<file path="src/rtl/uart_tx_fifo_pkg.sv">
// Shared UART handshake encodings and FIFO sizing defaults for the TX/RX byte FIFOs.
package uart_tx_fifo_pkg;

  localparam int unsigned DEFAULT_ADDR_W = 4;

  // One-hot handshake states, kept shared so an RX-side FIFO can reuse them.
  typedef enum logic [2:0] {
    S_IDLE = 3'b001,
    S_REQ  = 3'b010,
    S_WAIT = 3'b100
  } hs_state_t;

endpackage

</file>
<file path="src/rtl/uart_tx_fifo_mem.sv">
// 2^ADDR_W x 8 dual-port storage: synchronous write, asynchronous read by address.
module fifo_mem
  import uart_tx_fifo_pkg::*;
#(
  parameter int unsigned ADDR_W = DEFAULT_ADDR_W
) (
  input  logic              clock,
  input  logic              wr_en,
  input  logic [ADDR_W-1:0] wr_addr,
  input  logic [7:0]        wr_data,
  input  logic [ADDR_W-1:0] rd_addr,
  output logic [7:0]        rd_data
);

  logic [7:0] mem [0:(1 << ADDR_W)-1];

  always_ff @(posedge clock) begin
    if (wr_en) mem[wr_addr] <= wr_data;
  end

  assign rd_data = mem[rd_addr];

endmodule

</file>
<file path="src/rtl/uart_tx_fifo.sv">
// Byte FIFO feeding the UART transmitter; drains one byte per tx_ready/tx_done handshake.
module uart_tx_fifo
  import uart_tx_fifo_pkg::*;
#(
  parameter int unsigned ADDR_W = DEFAULT_ADDR_W
) (
  input  logic            clock,
  input  logic            reset,
  input  logic [7:0]      wr_data,
  input  logic            wr_en,
  input  logic            flush,
  output logic            full,
  output logic            empty,
  output logic [ADDR_W:0] count,
  output logic            overflow,
  output logic [7:0]      uart_tx_data,
  output logic            uart_tx_ready,
  input  logic            uart_tx_done
);

  localparam logic [ADDR_W:0] DEPTH = {1'b1, {ADDR_W{1'b0}}};

  logic [ADDR_W-1:0] wr_ptr;
  logic [ADDR_W-1:0] rd_ptr;
  logic [7:0]        rd_data;
  logic              push;
  logic              pop;
  hs_state_t         state;

  assign full  = (count == DEPTH);
  assign empty = (count == '0);

  // Flush wins over a same-cycle push and suppresses any dequeue of stale contents.
  assign push = wr_en && !full && !flush;
  assign pop  = (state == S_IDLE) && !empty && uart_tx_done && !flush;

  fifo_mem #(
    .ADDR_W(ADDR_W)
  ) u_mem (
    .clock   (clock),
    .wr_en   (push),
    .wr_addr (wr_ptr),
    .wr_data (wr_data),
    .rd_addr (rd_ptr),
    .rd_data (rd_data)
  );

  always_ff @(posedge clock or negedge reset) begin
    if (!reset) begin
      wr_ptr   <= '0;
      rd_ptr   <= '0;
      count    <= '0;
      overflow <= 1'b0;
    end else if (flush) begin
      wr_ptr   <= '0;
      rd_ptr   <= '0;
      count    <= '0;
      overflow <= 1'b0;
    end else begin
      if (push) wr_ptr <= wr_ptr + ADDR_W'(1);
      if (pop)  rd_ptr <= rd_ptr + ADDR_W'(1);
      if (wr_en && full) overflow <= 1'b1;
      case ({push, pop})
        2'b10:   count <= count + (ADDR_W+1)'(1);
        2'b01:   count <= count - (ADDR_W+1)'(1);
        default: count <= count;
      endcase
    end
  end

  // Flush is not seen here beyond gating pop: REQ/WAIT always finish the UART handshake.
  always_ff @(posedge clock or negedge reset) begin
    if (!reset) begin
      state         <= S_IDLE;
      uart_tx_data  <= '0;
      uart_tx_ready <= 1'b0;
    end else begin
      case (state)
        S_IDLE: begin
          if (pop) begin
            uart_tx_data  <= rd_data;
            uart_tx_ready <= 1'b1;
            state         <= S_REQ;
          end
        end
        S_REQ: begin
          if (!uart_tx_done) begin
            uart_tx_ready <= 1'b0;
            state         <= S_WAIT;
          end
        end
        S_WAIT: begin
          if (uart_tx_done) state <= S_IDLE;
        end
        default: begin
          uart_tx_ready <= 1'b0;
          state         <= S_IDLE;
        end
      endcase
    end
  end

endmodule

</file>
<file path="config.mk">
export PLATFORM = ihp-sg13g2
export DESIGN_NAME = uart_tx_fifo
export DESIGN_NICKNAME = d
export VERILOG_FILES = /design/src/rtl/uart_tx_fifo_pkg.sv /design/src/rtl/uart_tx_fifo_mem.sv /design/src/rtl/uart_tx_fifo.sv
export SDC_FILE = /design/constraint.sdc
export NUM_CORES = 1
export LEC_CHECK = 0
export ABC_AREA = 1
export BUFFER_PORTS_ARGS = -buffer_cell sg13g2_buf_4
export CORE_ASPECT_RATIO = 1.4
export CORE_UTILIZATION = 42
export CTS_BUF_LIST = sg13g2_buf_4 sg13g2_buf_8 sg13g2_buf_16
export DETAILED_ROUTE_END_ITERATION = 10
export GPL_TIMING_DRIVEN = 0
export PLACE_DENSITY_LB_ADDON = 0.1
export SLEW_MARGIN = 20
export SYNTH_ARGS = -nofsm -noshare
export SYNTH_HDL_FRONTEND = slang
export SYNTH_SLANG_ARGS = --single-unit
</file>
<file path="constraint.sdc">
create_clock -name clock -period 1.1 [get_ports clock]
set_input_delay 0.165 -clock clock [delete_from_list [all_inputs] [get_ports clock]]
set_output_delay 0.165 -clock clock [all_outputs]
set_load 0.02 [all_outputs]
</file>
<file path="ihp-sg13g2_excerpts/config.mk">
# From ihp-sg13g2/config.mk (excerpt)
# A value set with ?= is a default, which the design's own settings replace.
export DONT_USE_CELLS += \
sg13g2_lgcp_1 \
sg13g2_sighold \
sg13g2_slgcp_1 \
sg13g2_dfrbp_2
export CORE_MARGIN ?= 17.5
export PLACE_DENSITY ?= 0.65
export MIN_ROUTING_LAYER    ?= Metal2
export MAX_ROUTING_LAYER    ?= Metal5
</file>
<file path="ihp-sg13g2_excerpts/tech.lef">
# From ihp-sg13g2/lef/sg13g2_tech.lef (excerpt)
LAYER Metal1
  TYPE ROUTING ;
  DIRECTION HORIZONTAL ;
  PITCH 0.42 ;
  WIDTH 0.16 ;
END Metal1
LAYER Metal2
  TYPE ROUTING ;
  DIRECTION VERTICAL ;
  PITCH 0.48 ;
  WIDTH 0.20 ;
END Metal2
LAYER Metal3
  TYPE ROUTING ;
  DIRECTION HORIZONTAL ;
  PITCH 0.42 ;
  WIDTH 0.20 ;
END Metal3
LAYER Metal4
  TYPE ROUTING ;
  DIRECTION VERTICAL ;
  PITCH 0.48 ;
  WIDTH 0.20 ;
END Metal4
LAYER Metal5
  TYPE ROUTING ;
  DIRECTION HORIZONTAL ;
  PITCH 0.42 ;
  WIDTH 0.20 ;
END Metal5
# From ihp-sg13g2/lef/sg13g2_stdcell.lef (excerpt)
SITE CoreSite
  CLASS CORE ;
  SIZE 0.48 BY 3.78 ;
END CoreSite
</file>
<file path="ihp-sg13g2_excerpts/setRC.tcl">
# From ihp-sg13g2/setRC.tcl (excerpt)
# kohm/um and pF/um, for estimates until the routed wires are extracted.
set_layer_rc -layer Metal2 -resistance 2.53519E-03 -capacitance 1.69121E-04
set_layer_rc -layer Metal3 -resistance 1.54329E-03 -capacitance 1.82832E-04
set_layer_rc -layer Metal4 -resistance 6.31424E-04 -capacitance 1.66454E-04
set_layer_rc -layer Metal5 -resistance 6.84051E-04 -capacitance 8.57431E-05
set_wire_rc -signal -resistance 2.07259E-03 -capacitance 1.73072E-04
set_wire_rc -clock -resistance 2.48603E-03 -capacitance 1.44812E-04
</file>
<file path="ihp-sg13g2_excerpts/cells.lib">
/* An excerpt, not the whole library; the values are those that the flow read. Cells: for some kinds
   of gate, the type with the most total area after synthesis of run 1. It also covers part of the
   worst setup path after synthesis of run 1. Delay tables are given for some arcs of that path.
   Other cells, attributes and tables are omitted. */
/* ihp-sg13g2/lib/sg13g2_stdcell_typ_1p20V_25C.lib */
library (sg13g2_stdcell_typ_1p20V_25C) {
  delay_model : table_lookup;
  capacitive_load_unit (1,pf);
  leakage_power_unit : "1pW";
  time_unit : "1ns";
  voltage_unit : "1V";
  input_threshold_pct_fall : 50;
  input_threshold_pct_rise : 50;
  nom_temperature : 25;
  nom_voltage : 1.2;
  output_threshold_pct_fall : 50;
  output_threshold_pct_rise : 50;
  slew_lower_threshold_pct_fall : 20;
  slew_lower_threshold_pct_rise : 20;
  slew_upper_threshold_pct_fall : 80;
  slew_upper_threshold_pct_rise : 80;
  operating_conditions (sg13g2_stdcell_typ_1p20V_25C) {
    process : 1;
    temperature : 25;
    voltage : 1.2;
  }
  lu_table_template (TIMING_DELAY_7x7ds1) {
    variable_1 : input_net_transition;
    variable_2 : total_output_net_capacitance;
  }
  cell (sg13g2_dfrbpq_1) {
    area : 48.9888;
    cell_leakage_power : 510.516;
    pin (Q) {
      direction : "output";
      function : "IQ";
      timing () {
        related_pin : "CLK";
        timing_sense : non_unate;
        timing_type : rising_edge;
        cell_fall (TIMING_DELAY_7x7ds1) {
          index_1 ("0.0186, 0.0966, 0.174, 0.3294, 0.6408, 1.263, 2.5074");
          index_2 ("0.001, 0.0234, 0.039, 0.0648, 0.108, 0.18, 0.3");
          values ( \
            "0.154285, 0.209118, 0.243731, 0.300859, 0.396453, 0.555453, 0.820278", \
            "0.191894, 0.246853, 0.281603, 0.338701, 0.434144, 0.593605, 0.857955", \
            "0.217177, 0.272107, 0.306819, 0.363899, 0.459339, 0.618299, 0.883161", \
            "0.253708, 0.308658, 0.343414, 0.400468, 0.495945, 0.654813, 0.919667", \
            "0.304544, 0.359502, 0.394272, 0.451322, 0.546755, 0.705678, 0.97054", \
            "0.373717, 0.428682, 0.463415, 0.520528, 0.615938, 0.774976, 1.03977", \
            "0.460282, 0.51517, 0.549932, 0.607023, 0.702482, 0.861511, 1.12629" \
          );
        }
      }
    }
    pin (CLK) {
      direction : "input";
      capacitance : 0.00276968;
    }
    pin (D) {
      direction : "input";
      capacitance : 0.00141962;
    }
    pin (RESET_B) {
      direction : "input";
      capacitance : 0.00508666;
    }
    ff (IQ,IQN) {
      clear : "RESET_B'";
      clocked_on : "CLK";
      next_state : "D";
    }
  }
  cell (sg13g2_nand2_1) {
    area : 7.2576;
    cell_leakage_power : 81.2456;
    pin (Y) {
      direction : "output";
      function : "!(A*B)";
    }
    pin (A) {
      direction : "input";
      capacitance : 0.00288593;
    }
    pin (B) {
      direction : "input";
      capacitance : 0.00297812;
    }
  }
  cell (sg13g2_nand2_2) {
    area : 10.8864;
    pin (Y) {
      direction : "output";
      function : "!(A*B)";
      timing () {
        related_pin : "A";
        timing_sense : negative_unate;
        timing_type : combinational;
        cell_fall (TIMING_DELAY_7x7ds1) {
          index_1 ("0.0186, 0.0966, 0.174, 0.3294, 0.6408, 1.263, 2.5074");
          index_2 ("0.001, 0.0468, 0.078, 0.1296, 0.216, 0.36, 0.6");
          values ( \
            "0.027759, 0.128487, 0.194985, 0.3049, 0.488909, 0.795165, 1.30555", \
            "0.0486642, 0.169885, 0.237191, 0.347275, 0.531201, 0.837848, 1.34838", \
            "0.0604594, 0.205843, 0.277278, 0.388975, 0.572965, 0.879277, 1.39052", \
            "0.0763355, 0.262417, 0.345925, 0.467489, 0.655471, 0.962134, 1.4726", \
            "0.099341, 0.346731, 0.452737, 0.598365, 0.809961, 1.12933, 1.64114", \
            "0.131764, 0.467953, 0.607116, 0.796369, 1.05556, 1.42464, 1.97195", \
            "0.178595, 0.631576, 0.82412, 1.07624, 1.41814, 1.88283, 2.53313" \
          );
        }
      }
    }
    pin (A) {
      direction : "input";
      capacitance : 0.00559162;
    }
    pin (B) {
      direction : "input";
      capacitance : 0.00571313;
    }
  }
  cell (sg13g2_nor2b_2) {
    area : 12.7008;
    pin (Y) {
      direction : "output";
      function : "!(A+!B_N)";
      timing () {
        related_pin : "B_N";
        timing_sense : positive_unate;
        timing_type : combinational;
        cell_fall (TIMING_DELAY_7x7ds1) {
          index_1 ("0.0186, 0.0966, 0.174, 0.3294, 0.6408, 1.263, 2.5074");
          index_2 ("0.001, 0.0468, 0.078, 0.1296, 0.216, 0.36, 0.6");
          values ( \
            "0.0700496, 0.129777, 0.165906, 0.225027, 0.323606, 0.48757, 0.760409", \
            "0.10684, 0.167617, 0.203814, 0.262942, 0.361491, 0.525297, 0.798196", \
            "0.131482, 0.193655, 0.229943, 0.288948, 0.387458, 0.551188, 0.823979", \
            "0.167015, 0.232196, 0.268586, 0.327501, 0.425947, 0.58955, 0.86224", \
            "0.215332, 0.287361, 0.323522, 0.382323, 0.480558, 0.643812, 0.916196", \
            "0.274089, 0.357559, 0.395418, 0.454866, 0.552959, 0.715062, 0.986886", \
            "0.34411, 0.448151, 0.490401, 0.55192, 0.649445, 0.813403, 1.08365" \
          );
        }
      }
    }
    pin (A) {
      direction : "input";
      capacitance : 0.00567165;
    }
    pin (B_N) {
      direction : "input";
      capacitance : 0.00268047;
    }
  }
  cell (sg13g2_o21ai_1) {
    area : 9.072;
    cell_leakage_power : 126.64;
    pin (Y) {
      direction : "output";
      function : "!((A1+A2)*B1)";
    }
    pin (A1) {
      direction : "input";
      capacitance : 0.00337155;
    }
    pin (A2) {
      direction : "input";
      capacitance : 0.0033406;
    }
    pin (B1) {
      direction : "input";
      capacitance : 0.00320963;
    }
  }
}
</file>
# --- Yosys cells after proc, flatten, opt, wreduce, memory -nomap -nowiden ---
# Memory sizes are Yosys's and may differ from the RTL's. A register that Yosys moved wholly into a read port is not among the register bits.
# Cells that the tools add are included.
classes:
  shift: 0
  div: 0
  bitwise: 1
  eq_ne: 9
  addsub: 4
  muxes: 17
  magnitude_cmp: 0
  reduce_logical: 18
  n_mul: 0
op_table:
  columns: ["cell", "n"]
  rows:
  - ["$mux W4", 4]
  - ["$pmux W5 S2", 1]
  - ["$mux W3", 3]
  - ["$pmux W3 S3", 1]
  - ["$add A4 B1 Y4 const B", 2]
  - ["$logic_and A1 B1 Y1", 6]
  - ["$mux W1", 6]
  - ["$ne A2 B2 Y1 const B", 3]
  - ["$reduce_and A3 Y1", 2]
  - ["$reduce_bool A2 Y1", 3]
  - ["$add A5 B1 Y5 const B", 1]
  - ["$eq A5 B5 Y1 const B", 1]
  - ["$logic_not A5 Y1", 1]
  - ["$mux W5", 1]
  - ["$sub A5 B1 Y5 const B", 1]
  - ["$logic_not A1 Y1", 4]
  - ["$eq A3 B1 Y1 const B", 1]
  - ["$eq A3 B2 Y1 const B", 1]
  - ["$eq A3 B3 Y1 const B", 1]
  - ["$pmux W1 S3", 1]
  - ["$reduce_bool A3 Y1", 1]
  - ["$eq A2 B1 Y1 const B", 1]
  - ["$eq A2 B2 Y1 const B", 1]
  - ["$reduce_and A2 Y1", 1]
  - ["$not A1 Y1", 1]
word_totals:
  out_inout_bits: 17
  n_memories: 1
  input_bits: 13
  ram_bits: 128
  latch_bits: 0
  elab_cells: 56
  mem_bits_ro: 0
  reg_bits: 18
memory_table:
  columns: ["name", "depth", "width", "rd", "rd_clocked_by_memory_dff", "wr", "line", "source"]
  rows:
  - ["u_mem.mem", 16, 8, 1, 1, 1, "uart_tx_fifo_mem.sv:15", "logic [7:0] mem [0:(1 << ADDR_W)-1];"]

# --- Longest topological paths before layout ---
# Gate-level depths: netlist of run 1.
logic_depth:
  ltp_word: 8
  ltp_mapped: 12
  ltp_nobuf: 12

# --- Modules after synthesis ---
# A second synthesis of run 1 with hierarchy kept.
unflattened:
  cells_unflattened: 909
  area_unflattened_um2: 14008.9
by_module_without_submodules:
  columns: ["module", "seq_area_each_um2", "n_inst", "cells_each", "area_each_um2"]
  rows:
  - ["fifo_mem", 6270.6, 1, 768, 11701.1]
  - ["uart_tx_fifo", 1273.7, 1, 141, 2307.9]

# --- Worst setup path after synthesis of run 1 ---
# OpenSTA, ideal clock, no wires.
synth_timing:
  kind: "register to register"
  from: "reg count[2]"
  to: "reg count[4]"
  n_path_buf: 0
  period_less_slack_ns: 1.353
  stages_incl_launch_ff: 12
  setup_time_ns: 0.118
  setup_slack_ns: -0.253
  arrival_ns: 1.235
  t_required_ns: 0.982
  cell_sequence: "dfrbpq_1 > nor2_2 > nand2_1 > nor2_1 > nor2_2 > nand2_2 > xnor2_1 > nor2b_2 > nand2_2 > nand2_2 > nand2b_2 > nor2b_2"
synth_via:
  elab_chain_len: 8
  elab_cells_between_ends: 16
  classes_between: "2 x add/sub; 3 x eq/ne; 2 x mux; 9 x reduce/logical"
synth_lines:
  columns: ["element", "line", "source"]
  rows:
  - ["from (decl)", "uart_tx_fifo.sv:14", "output logic [ADDR_W:0] count,"]
  - ["from (signal assigned)", "uart_tx_fifo.sv:64", "2'b10: count <= count + (ADDR_W+1)'(1);"]
  - ["from (signal assigned)", "uart_tx_fifo.sv:65", "2'b01: count <= count - (ADDR_W+1)'(1);"]
  - ["from (signal assigned)", "uart_tx_fifo.sv:66", "default: count <= count;"]
  - ["$logic_not A5 Y1 (*)", "uart_tx_fifo.sv:31", "assign empty = (count == '0);"]
  - ["via empty", "uart_tx_fifo.sv:13", "output logic empty,"]
  - ["$logic_not A1 Y1 (*)", "uart_tx_fifo.sv:35", "assign pop = (state == S_IDLE) && !empty && uart_tx_done && !flush;"]
  - ["$logic_and A1 B1 Y1 (*) (3 in series)", "uart_tx_fifo.sv:35", null]
  - ["$eq A2 B1 Y1 or $eq A2 B2 Y1 (tied branches)", "uart_tx_fifo.sv:63", "case ({push, pop})"]
  - ["$pmux W5 S2", "uart_tx_fifo.sv:63", null]
  - ["$mux W5", "uart_tx_fifo.sv:54", "end else if (flush) begin"]
# The timed path passes the listed nets; every way through them passes the cells marked *.
# A chain may end at the register's enable or synchronous reset.

# --- Worst setup path in the final report of run 1 ---
layout_timing:
  from: "reg state[2]"
  to: "reg uart_tx_ready"
layout_via:
  elab_chain_len: 6
  elab_cells_between_ends: 11
  classes_between: "5 x eq/ne; 1 x mux; 1 x bitwise; 4 x reduce/logical"
layout_lines:
  columns: ["element", "line", "source"]
  rows:
  - ["from (decl)", "uart_tx_fifo.sv:28", "hs_state_t state;"]
  - ["from (signal assigned)", "uart_tx_fifo.sv:74", "state <= S_IDLE;"]
  - ["from (signal assigned)", "uart_tx_fifo.sv:83", "state <= S_REQ;"]
  - ["from (signal assigned)", "uart_tx_fifo.sv:89", "state <= S_WAIT;"]
  - ["$eq A3 B1 Y1", "uart_tx_fifo.sv:35, uart_tx_fifo.sv:78", null]
  - ["$logic_and A1 B1 Y1 (3 in series)", "uart_tx_fifo.sv:35", null]
  - ["$ne A2 B2 Y1 (no source line)", null, null]
  - ["$reduce_and A3 Y1 (no source line)", null, null]
  - ["to (signal assigned)", "uart_tx_fifo.sv:76", "uart_tx_ready <= 1'b0;"]
  - ["to (signal assigned)", "uart_tx_fifo.sv:82", "uart_tx_ready <= 1'b1;"]
  - ["to (signal assigned)", "uart_tx_fifo.sv:88", "uart_tx_ready <= 1'b0;"]
  - ["to (decl)", "uart_tx_fifo.sv:17", "output logic uart_tx_ready,"]
# Parallel ways exist; a longest one is shown, timed or not.

# --- Cells and area after synthesis of run 1, for the excerpt's cell types ---
synth_cells_by_type:
  columns: ["lib_cell", "n", "total_area_um2"]
  rows:
  - ["dfrbpq_1", 154, 7544.3]
  - ["o21ai_1", 155, 1406.2]
  - ["nand2_1", 168, 1219.3]
  - ["nand2_2", 21, 228.6]
  - ["nor2b_2", 2, 25.4]
  - ["other types (23)", 305, 2741.4]
  - ["total", 805, 13165.1]

# --- Cell delays on the worst setup path before layout of run 1 ---
# OpenSTA, ideal clock, no wires.
synth_launch:
  kind: "register to register"
  launch_clock_arrival_ns: 0.0000
synth_arcs:
  columns: ["lib_cell", "arc", "edges", "in_slew_ns", "load_cap_pF", "arc_delay_ns"]
  rows:
  - ["dfrbpq_1", "CLK->Q", "rise->fall", 0.0000, 0.0402, 0.2374]
  - ["nor2_2", "A->Y", "fall->rise", 0.1287, 0.0058, 0.0848]
  - ["nand2_1", "A->Y", "rise->fall", 0.0555, 0.0028, 0.0494]
  - ["nor2_1", "B->Y", "fall->rise", 0.0359, 0.0258, 0.1893]
  - ["nor2_2", "B->Y", "rise->fall", 0.2275, 0.0166, 0.1034]
  - ["nand2_2", "B->Y", "fall->rise", 0.0732, 0.0313, 0.0938]
  - ["xnor2_1", "B->Y", "rise->rise", 0.0837, 0.0091, 0.1213]
  - ["nor2b_2", "B_N->Y", "rise->rise", 0.1174, 0.0092, 0.1475]
  - ["nand2_2", "A->Y", "rise->fall", 0.0651, 0.0084, 0.0584]
  - ["nand2_2", "B->Y", "fall->rise", 0.0453, 0.0057, 0.0403]
  - ["nand2b_2", "B->Y", "rise->fall", 0.0337, 0.0026, 0.0353]
  - ["nor2b_2", "B_N->Y", "fall->fall", 0.0262, 0.0014, 0.0742]
synth_path_end:
  arrival_ns: 1.2351
  t_required_ns: 0.9821
  setup_slack_ns: -0.2531

==> results of run 1 <==
state kept, by name, indices dropped and copies added (netlist names):
| signal | flops |
|---|---|
| overflow | 1 |
| state | 3 |
| count | 5 |
| uart_tx_ready | 1 |
| uart_tx_data | 8 |
| u_mem.mem | 128 |
| rd_ptr | 4 |
| wr_ptr | 4 |
worst max-delay path by stage:
| stage | slack [ps] | startpoint | end | cells after the start |
|---|---|---|---|---|
| floorplan | -190 | count[2] | count[4] | 11 |
| global placement | -510 | rd_ptr[0] | uart_tx_data[4] | 9 |
| detailed placement | -720 | state[0] | uart_tx_data[3] | 10 |
| CTS | -220 | state[2] | count[4] | 11 |
| global route | -330 | state[2] | count[4] | 11 |
| finish | -240 | state[2] | uart_tx_ready | 11 |
stage by stage:
| step | setup TNS [ps] | util [%] |
|---|---|---|
| floorplan | -9360 | - |
| global placement | -47750 | 47.0 |
| detailed placement | -67130 | 48.2 |
| CTS | -21210 | 62.2 |
| global route | -29220 | 62.8 |
| finish | -19000 | 62.8 |
placed cells by master, fill, tap and decap left out:
cell / instances
a21o_1: 8
a21oi_1: 19
a21oi_2: 13
a221oi_1: 14
a22oi_1: 4
and3_1: 1
buf_1: 71
buf_16: 46
buf_2: 32
buf_4: 36
buf_8: 89
dfrbpq_1: 144
dfrbpq_2: 10
dlygate4sd3_1: 3
inv_1: 32
inv_2: 5
inv_4: 2
inv_8: 2
nand2_1: 158
nand2_2: 31
nand2b_1: 47
nand2b_2: 1
nand3_1: 62
nand3b_1: 2
nor2_1: 23
nor2_2: 12
nor2b_1: 1
nor2b_2: 3
nor3_1: 6
nor3_2: 6
o21ai_1: 155
tiehi: 128
xnor2_1: 1
metal layers:
metal / part of all wire, % / GRT usage (%)
Metal2: 54 / 29.4
Metal5: 0.011 / 0
Metal3: 38 / 14.6
Metal4: 8.4 / 1.44
layout make-up:
class                      instances  area (sq um)
sequential                       154          7560
clock buffer                      49          1500
multi-input combinational        567          5150
fill                            1565         11600
timing repair buffer             181          3170
inverter                          34           230
buffer                            47           893
tie                              128           929
clock inverter                     7          38.1
worst max-delay path, stage by stage (launching register included):
cell,delay [ps]
dfrbpq_2,180
nor3_2,120
nand2_2,80
nor2_2,90
buf_1,100
buf_8,90
inv_8,30
buf_8,70
buf_16,80
a22oi_1,130
nand2b_1,120
a21o_1,130
report_power, final:
group / internal (W) / total [W] / switching (W)
registers: 0.00846 / 0.00870 / 0.000235
logic: 0.00150 / 0.00311 / 0.00161
clock network: 0.00433 / 0.00633 / 0.00199
total: 0.0143 / 0.0181 / 0.00384
repair_timing:
| action | CTS | global route |
|---|---|---|
| setup buffers | 90 | 14 |
| hold buffers | 3 | 0 |
| endpoints found under the setup margin | 151 | 150 |
| endpoints found under the hold margin | 5 | 0 |
| pin swaps | 59 | 30 |
| resized for setup | 284 | 18 |
cell families (layout without fill, tap and decap cells):
| family | Yosys count | count (layout) |
|---|---|---|
| AOI/OAI and AO/OA | 213 | 213 |
| xor gates and xnor gates | 1 | 1 |
| buffers and inverters | 83 | 318 |
| DFF | 154 | 154 |
| other | 1 | 128 |
| and+or+nand+nor | 353 | 353 |
==> impl_metrics.py, run 1 <==
metrics = {
    "run_status": {
        "status": "finished with violations",
        "violations": "max-fanout violations, negative setup slack",
    },
    "logic_synthesis": {
        "synthMuxAreaShare_pct": 0,
        "synth_area_leaders": "dfrbpq_1, o21ai_1, nand2_1, nand3_1, nand2b_1",
        "synth_top_flop_cell": "dfrbpq_1",
        "synth_cells": 805,
        "yosysTopAreaCell": "dfrbpq_1",
        "synthXorXnorAreaFrac_pct": 0.110,
        "yosysMostFrequentCell": "nand2_1",
        "ys_seq_area_share_pct": 57.3,
        "synth_cell_types": 28,
        "synth_compound_area_share_pct": 15.6,
        "ys_top_cells_by_count": "nand2_1, o21ai_1, dfrbpq_1",
        "synth_seq_cells": 154,
        "yosys_warnings": 1,
        "avgSynthCellArea_sq_um": 16.4,
        "netlist_area_sq_mm": 0.0132,
        "synthSimpleGateAreaFrac_pct": 22.4,
        "synth_top_area_share_pct": 57.3,
        "synth_comb_area_leader": "simple AND/OR/NAND/NOR gates",
    },
    "clocking": {
        "cts_tree": "built",
        "cts-root-buf": "buf_8",
        "clkLatencyLatePin_ps": 370,
        "cts.sinks": 154,
        "h-tree-depth": 5,
        "clk_pin_slew_worst_paths_ps": 30,
        "cts_max_path_buffers": 3,
        "cts_buffers": 49,
    },
    "global_routing": {
        "grt_pass1_vias": 6878,
        "grt_pass1_wl_mm": 52.7,
        "grt_max_degree": 17,
        "grt_usage_pct": 10.9,
        "grt_overflow": 0,
        "antenna_found_initial": 0,
    },
    "routing": {
        "via_count": 7028,
        "first_pass_iters": 5,
        "wl_mm": 36.3,
        "first_iter_violations": 549,
        "wl_metal4_mm": 3.05,
        "antenna_left": 0,
        "metal2Wirelength_mm": 19.5,
        "metal3_length_mm": 13.7,
        "vias_per_cell": 6.02,
        "drt-wirelength-per-cell_um": 31.1,
        "drc_errors": 0,
    },
    "critical_path": {
        "r2r-start": "state[2]",
        "reg2regPathDepth": 11,
        "regToRegSetupSlack_ps": -240,
        "cp.arrival_ps": 1600,
        "required_ps": 1360,
        "cp-end-kind": "flip-flop",
        "start_kind": "flip-flop",
        "crit_type": "flip-flop to flip-flop",
        "crit_fanout": 4,
        "timing.rr.end": "uart_tx_ready",
    },
    "min_path": {
        "min_path_cells": 4,
        "worstHoldEndpoint": "count[3]",
        "hp-class": "input pin to flip-flop",
        "hp-start": "flush",
    },
    "floorplan": {
        "core_area_sq_mm": 0.0310,
        "die-area_sq_mm": 0.0451,
        "nWellTaps": 0,
        "io_pins": 30,
        "die_width_um": 185,
        "row_count": 55,
        "die_h_um": 244,
        "start_util_pct": 42.4,
    },
    "power": {
        "peakVddDrop_uv": 34700,
        "p_leak_nw": 888,
        "power_w": 0.0181,
        "power_density_mw_per_mm2": 931,
    },
    "sta": {
        "drv_fanout": 1,
        "fmax_ghz": 0.745,
        "finalHoldViolCount": 0,
        "fin_skew_ps": 13.6,
        "min_period_over_period_pct": 122,
        "max-slew-margin-rel_pct": 84.8,
        "worst_slew_pin_slew_ps": 382,
        "period_needed_ps": 1340,
        "setup_viol": 149,
        "finalWorstSetupSlack_ps": -243,
        "maxSlewViolCount": 0,
        "fin_hold_ws_ps": 67.5,
        "rsz0062_at_grt": "yes",
    },
    "final_layout": {
        "syn_to_final_growth_pct": 47.9,
        "drive_gt1_share_pct": 24.7,
        "nets": 1175,
        "finalInstanceArea_sq_mm": 0.0195,
        "n_antenna_cell": 0,
        "final_cells": 1167,
    },
    "placement": {
        "placed_area_sq_mm": 0.0150,
        "dp_slack_ps": -723,
        "dpl.hpwl_mm": 25.6,
        "placed_cells": 1011,
        "port-buffer-count": 28,
        "globalplace.congestion": 0.478,
    },
    "job": {
        "maxCapViolCount": 0,
    },
}
Power figures use the tool's default switching activity.
==> inputs of run 2 (changes only) <==
SYNTH_HIERARCHICAL = 1   (was unset)
==> impl_metrics.py, run 2 <==
metrics = {
    "run_status": {
        "status": "finished with violations",
        "violations": "max-fanout violations, negative setup slack",
    },
    "logic_synthesis": {
        "synth_cells": 909,
        "netlist_area_sq_mm": 0.0140,
        "avgSynthCellArea_sq_um": 15.4,
        "yosysTopAreaCell": "dfrbpq_1",
        "synth_area_leaders": "dfrbpq_1, nand2_1, o21ai_1, nand3_1, nand2b_1",
        "synth_cell_types": 27,
        "ys_seq_area_share_pct": 53.9,
        "synth_top_area_share_pct": 53.9,
        "ys_top_cells_by_count": "nand2_1, dfrbpq_1, o21ai_1",
        "yosys_warnings": 4,
        "yosysMostFrequentCell": "nand2_1",
        "synth_top_flop_cell": "dfrbpq_1",
        "synth_seq_cells": 154,
    },
    "routing": {
        "via_count": 7435,
        "vias_per_cell": 5.95,
        "antenna_left": 0,
        "drt-wirelength-per-cell_um": 31.0,
        "wl_mm": 38.8,
        "first_iter_violations": 572,
        "drc_errors": 0,
        "first_pass_iters": 5,
    },
    "critical_path": {
        "required_ps": 1340,
        "regToRegSetupSlack_ps": -240,
        "cp.arrival_ps": 1580,
        "start_kind": "flip-flop",
        "cp-end-kind": "flip-flop",
        "reg2regPathDepth": 11,
        "crit_fanout": 8,
        "crit_type": "flip-flop to flip-flop",
    },
    "placement": {
        "placed_cells": 1118,
        "globalplace.congestion": 0.450,
        "port-buffer-count": 28,
        "dpl.hpwl_mm": 26.7,
    },
    "sta": {
        "drv_fanout": 1,
        "fin_hold_ws_ps": 33.4,
        "finalWorstSetupSlack_ps": -239,
        "max-slew-margin-rel_pct": 85.3,
        "rsz0062_at_grt": "yes",
        "fin_skew_ps": 6.46,
        "period_needed_ps": 1340,
        "setup_viol": 144,
        "setup-tns-final_ps": -25020,
        "fmax_ghz": 0.747,
        "min_period_over_period_pct": 122,
        "finalHoldViolCount": 0,
        "worst_slew_pin_slew_ps": 369,
        "maxSlewViolCount": 0,
    },
    "floorplan": {
        "core_area_sq_mm": 0.0326,
        "nWellTaps": 0,
        "row_count": 56,
        "die_h_um": 251,
        "start_util_pct": 43.0,
        "die_width_um": 189,
        "io_pins": 30,
        "die-area_sq_mm": 0.0475,
    },
    "clocking": {
        "clk_pin_slew_worst_paths_ps": 30,
        "cts_max_path_buffers": 3,
        "clkLatencyLatePin_ps": 370,
        "cts_tree": "built",
        "cts.sinks": 154,
        "cts-root-buf": "buf_8",
        "cts_buffers": 49,
        "h-tree-depth": 5,
    },
    "global_routing": {
        "grt_overflow": 0,
        "grt_max_degree": 17,
        "grt_pass1_wl_mm": 55.3,
        "antenna_found_initial": 0,
        "grt_pass1_vias": 7103,
        "grt_usage_pct": 10.9,
    },
    "final_layout": {
        "final_cells": 1250,
        "final_cell_mix": "nand2_1, dfrbpq_1, tiehi",
        "n_antenna_cell": 0,
        "nets": 1259,
        "top_register": "u_mem/mem",
        "largest_reg_flops": 128,
        "syn_to_final_growth_pct": 46.2,
        "drive_gt1_share_pct": 28.3,
        "final_common_cell": "nand2_1",
        "reg_top3": "u_mem/mem (128), uart_tx_data (8), count (5)",
    },
    "power": {
        "p_leak_nw": 934,
        "power_w": 0.0181,
        "power_density_mw_per_mm2": 884,
        "peakVddDrop_uv": 10400,
    },
    "min_path": {
        "min_path_cells": 3,
        "hp-class": "input pin to flip-flop",
    },
    "job": {
        "maxCapViolCount": 0,
    },
}
-- run 2: changes by cell type in the layout (fill, tap and decap cells not counted), sizes merged, moves of 8 or more --
| cell | change |
|---|---|
| a21oi | +9 |
| a221oi | -14 |
| buf | -20 |
| inv | +30 |
| mux2 | +8 |
| nand2 | +73 |
| nand3 | +27 |
| nor2 | +16 |
| o21ai | -36 |
-- run 2: kinds of logic (layout without fill, tap and decap cells) --
family / after synthesis / after routing / synth area share [%]
AOI/OAI and AO/OA: 162 / 162 / 10.6
muxes: 8 / 8 / 1.04
DFF: 154 / 154 / 53.9
other: 1 / 128 / 0.0518
xor gates and xnor gates: 2 / 2 / 0.207
and+or+nand+nor: 463 / 463 / 26.9
buffers and inverters: 119 / 333 / 7.38
-- run 2: cell type report --
cell class | instances | area, sq um
Timing Repair Buffer | 163 | 3150
Multi-Input combinational cell | 635 | 5820
Buffer | 50 | 1070
Inverter | 65 | 415
Clock inverter | 6 | 32.7
Clock buffer | 49 | 1500
Sequential cell | 154 | 7560
Fill cell | 1665 | 12100
Tie cell | 128 | 929
-- run 2: where the power goes --
part	internal [W]	switching (W)	total (W)
clock network	0.00433	0.00199	0.00632
registers	0.00855	0.000284	0.00883
logic	0.00137	0.00159	0.00296
total	0.0142	0.00386	0.0181
-- run 2: timing repair --
item / in CTS / in global routing
resized for setup: 276 / 84
hold buffers: 8 / 0
endpoints found under the setup margin: 147 / 148
setup buffers: 84 / 22
cloned: 0 / 0
pin swaps: 50 / 36
endpoints found under the hold margin: 9 / 0
-- run 2: path summary, 6_finish.rpt --
kind,from,endpoint
worst max-delay path,count[3],u_mem/mem[1][7]
worst min-delay path,wr_en,wr_ptr[2]
worst max register to register,count[3],u_mem/mem[1][7]
worst min register to register,u_mem/mem[14][0],u_mem/mem[14][0]
max in group asynchronous,reset,uart_tx_data[0]
min in group asynchronous,reset,uart_tx_data[7]
-- run 2: layer usage --
layer   part of all wire, %  global-route usage (%)  wire length (um)  vias to the layer above
Metal1                    -                       -                 -                     3633
Metal3                   39                    15.5             15300                      311
Metal4                  8.1                   0.351              3140                        4
Metal5                0.072                       0                28                        -
Metal2                   52                    29.5             20400                     3487
-- run 2: worst max-delay path, stage by stage (launching register included) --
cell	delay, ps
dfrbpq_2	190
nor2_2	40
nand3_1	60
nand3_1	120
inv_2	90
nand3_1	100
buf_2	110
nand2b_2	140
buf_8	120
buf_16	70
buf_16	70
o21ai_1	80
-- run 2: per-stage QoR --
stage	cell area (sq um)	utilization (%)	setup slack, ps
2_1_floorplan	15000	-	-87.7
3_3_place_gp	15400	47.2	-474
3_5_place_dp	15800	48.4	-881
4_1_cts	19900	61.1	-255
5_1_grt	20500	62.8	-332
6_report	20500	62.8	-239
==> inputs of run 3 (changes only) <==
CORE_ASPECT_RATIO = unset   (was 1.4)
PLACE_DENSITY = 0.69   (was unset)
PLACE_DENSITY_LB_ADDON = unset   (was 0.1)
==> impl_metrics.py, run 3 (synthesized netlist as in run 2, its figures left out) <==
metrics = {
    "sta": {
        "finalHoldViolCount": 0,
        "max-slew-margin-rel_pct": 87.8,
        "rsz0062_at_grt": "yes",
        "maxSlewViolCount": 0,
        "setup_viol": 148,
        "worst_slew_pin_slew_ps": 307,
        "fmax_ghz": 0.740,
        "fin_skew_ps": 3.15,
        "drv_fanout": 1,
        "min_period_over_period_pct": 123,
        "finalWorstSetupSlack_ps": -252,
        "fin_hold_ws_ps": 78.4,
        "period_needed_ps": 1350,
    },
    "final_layout": {
        "nFillCells": 1510,
        "final_cells": 1260,
        "largest_reg_flops": 128,
        "drive_gt1_share_pct": 24.9,
        "syn_to_final_growth_pct": 45.5,
        "final_common_cell": "nand2_1",
        "nets": 1269,
        "top_register": "u_mem/mem",
        "n_antenna_cell": 0,
        "reg_top3": "u_mem/mem (128), uart_tx_data (8), count (5)",
        "multi_input_area_sq_mm": 0.00566,
        "final_cell_mix": "nand2_1, dfrbpq_1, tiehi",
        "regArea_sq_mm": 0.00756,
    },
    "global_routing": {
        "grt_usage_pct": 10.1,
        "grt_pass1_wl_mm": 53.2,
        "grt_max_degree": 17,
        "grt_pass1_vias": 7219,
        "grt_overflow": 0,
        "antenna_found_initial": 0,
    },
    "critical_path": {
        "cp.arrival_ps": 1580,
        "slowest_stage": "dfrbpq_2",
        "cp-end-kind": "flip-flop",
        "crit_type": "flip-flop to flip-flop",
        "start_kind": "flip-flop",
        "cp_common_cell": "nand3_1",
        "crit_chain": "nor2_2 -> nand3_1 -> nand3_1 -> inv_2 -> nand3_1 -> buf_4 -> nand2b_1 -> buf_8 -> buf_16 -> buf_16 -> o21ai_1",
        "reg2regPathDepth": 11,
        "crit_fanout": 8,
        "critical_path.max_stage_delay_ps": 180,
        "required_ps": 1320,
    },
    "routing": {
        "vias_per_cell": 5.80,
        "drc_errors": 0,
        "via_count": 7306,
        "metal2Wirelength_mm": 17.7,
        "antenna_left": 0,
        "wl_metal4_mm": 2.33,
        "drt-wirelength-per-cell_um": 28.9,
        "first_pass_iters": 5,
        "metal3_length_mm": 16.0,
        "first_iter_violations": 610,
        "wl_mm": 36.4,
    },
    "clocking": {
        "cts-root-buf": "buf_8",
        "clkLatencyLatePin_ps": 370,
        "cts_max_path_buffers": 3,
        "h-tree-depth": 5,
        "clk_pin_slew_worst_paths_ps": 30,
        "cts.sinks": 154,
        "cts_buffers": 49,
        "cts_tree": "built",
    },
    "floorplan": {
        "nWellTaps": 0,
        "die_width_um": 218,
        "die-area_sq_mm": 0.0474,
        "row_count": 47,
        "core_area_sq_mm": 0.0323,
        "die_h_um": 218,
        "io_pins": 30,
        "start_util_pct": 43.3,
    },
    "min_path": {
        "hp-class": "input pin to flip-flop",
        "min_path_cells": 4,
    },
    "placement": {
        "globalplace.congestion": 0.490,
        "dpl.hpwl_mm": 24.6,
        "placed_cells": 1119,
        "port-buffer-count": 28,
    },
    "power": {
        "p_seq_share_pct": 49.1,
        "p_clk_share_pct": 34.8,
        "p_switching_w": 0.00375,
        "p_leak_nw": 948,
        "p_sw_share_pct": 20.9,
        "combPwrFrac_pct": 16.1,
        "peakVddDrop_uv": 13000,
        "internal_power_w": 0.0142,
        "power_density_mw_per_mm2": 882,
    },
    "run_status": {
        "status": "finished with violations",
        "violations": "max-fanout violations, negative setup slack",
    },
    "job": {
        "maxCapViolCount": 0,
    },
}
run 3: per-stage QoR:
step	TNS (ps)	setup WS, ps	power, W	util, %	cell area (sq um)
after floorplan	-8110	-87.7	0.0103	-	15000
after global placement	-45230	-491	0.0110	47.7	15400
after detailed placement	-86320	-984	0.0111	48.9	15800
after CTS	-23930	-256	0.0178	61.7	19900
after global routing	-40330	-367	0.0186	63.1	20400
final	-27990	-252	0.0180	63.1	20400
run 3: final timing paths:
kind | startpoint | end | slack [ps]
worst min register to register | u_mem/mem[6][5] | u_mem/mem[6][5] | 290
worst min-delay path | uart_tx_done | state[2] | 80
worst max-delay path | count[2] | u_mem/mem[1][7] | -250
max in group asynchronous | reset | wr_ptr[3] | 680
min in group asynchronous | reset | count[1] | 300
worst max register to register | count[2] | u_mem/mem[1][7] | -250
run 3: cell type report:
| class | instances | share of cell area [%] |
|---|---|---|
| flip-flops and latches | 154 | 37.1 |
| multi-input cells | 635 | 27.8 |
| repair buffers | 172 | 16.1 |
| clock buffers | 49 | 7.38 |
| plain buffers | 51 | 4.98 |
| tie cells | 128 | 4.56 |
| inverters | 65 | 1.99 |
| clock inverters | 6 | 0.160 |
run 3: repair_timing:
| action | 4_1_cts | 5_1_grt |
|---|---|---|
| pin swaps | 44 | 31 |
| cloned | 0 | 0 |
| hold endpoints to repair | 10 | 0 |
| setup buffers | 64 | 22 |
| resized for setup | 260 | 56 |
| hold buffers | 8 | 0 |
| setup endpoints to repair | 147 | 149 |
run 3: power by group through the flow:
| stage | clock network [W] | logic, W | registers (W) |
|---|---|---|---|
| 6_report | 0.00626 | 0.00289 | 0.00882 |
| 5_1_grt | 0.00657 | 0.00315 | 0.00887 |
| 4_1_cts | 0.00629 | 0.00273 | 0.00881 |
| 3_5_place_dp | 0 | 0.00227 | 0.00888 |
| 3_3_place_gp | 0 | 0.00215 | 0.00886 |
| 2_1_floorplan | 0 | 0.00135 | 0.00891 |
run 3: routing by layer:
| metal | up-vias | global-route usage, % | share of wire (%) |
|---|---|---|---|
| Metal1 | 3656 | - | - |
| Metal2 | 3280 | 24.1 | 49 |
| Metal3 | 346 | 16.4 | 44 |
| Metal4 | 24 | 0.464 | 6.4 |
| Metal5 | - | 0.0804 | 0.83 |
run 3: worst max-delay path: cells and delay by family (launching register included):
kind	cells	cell delay [ps]
AOI/OAI and AO/OA	1	110
DFF	1	180
and+or+nand+nor	5	450
buffers and inverters	5	450
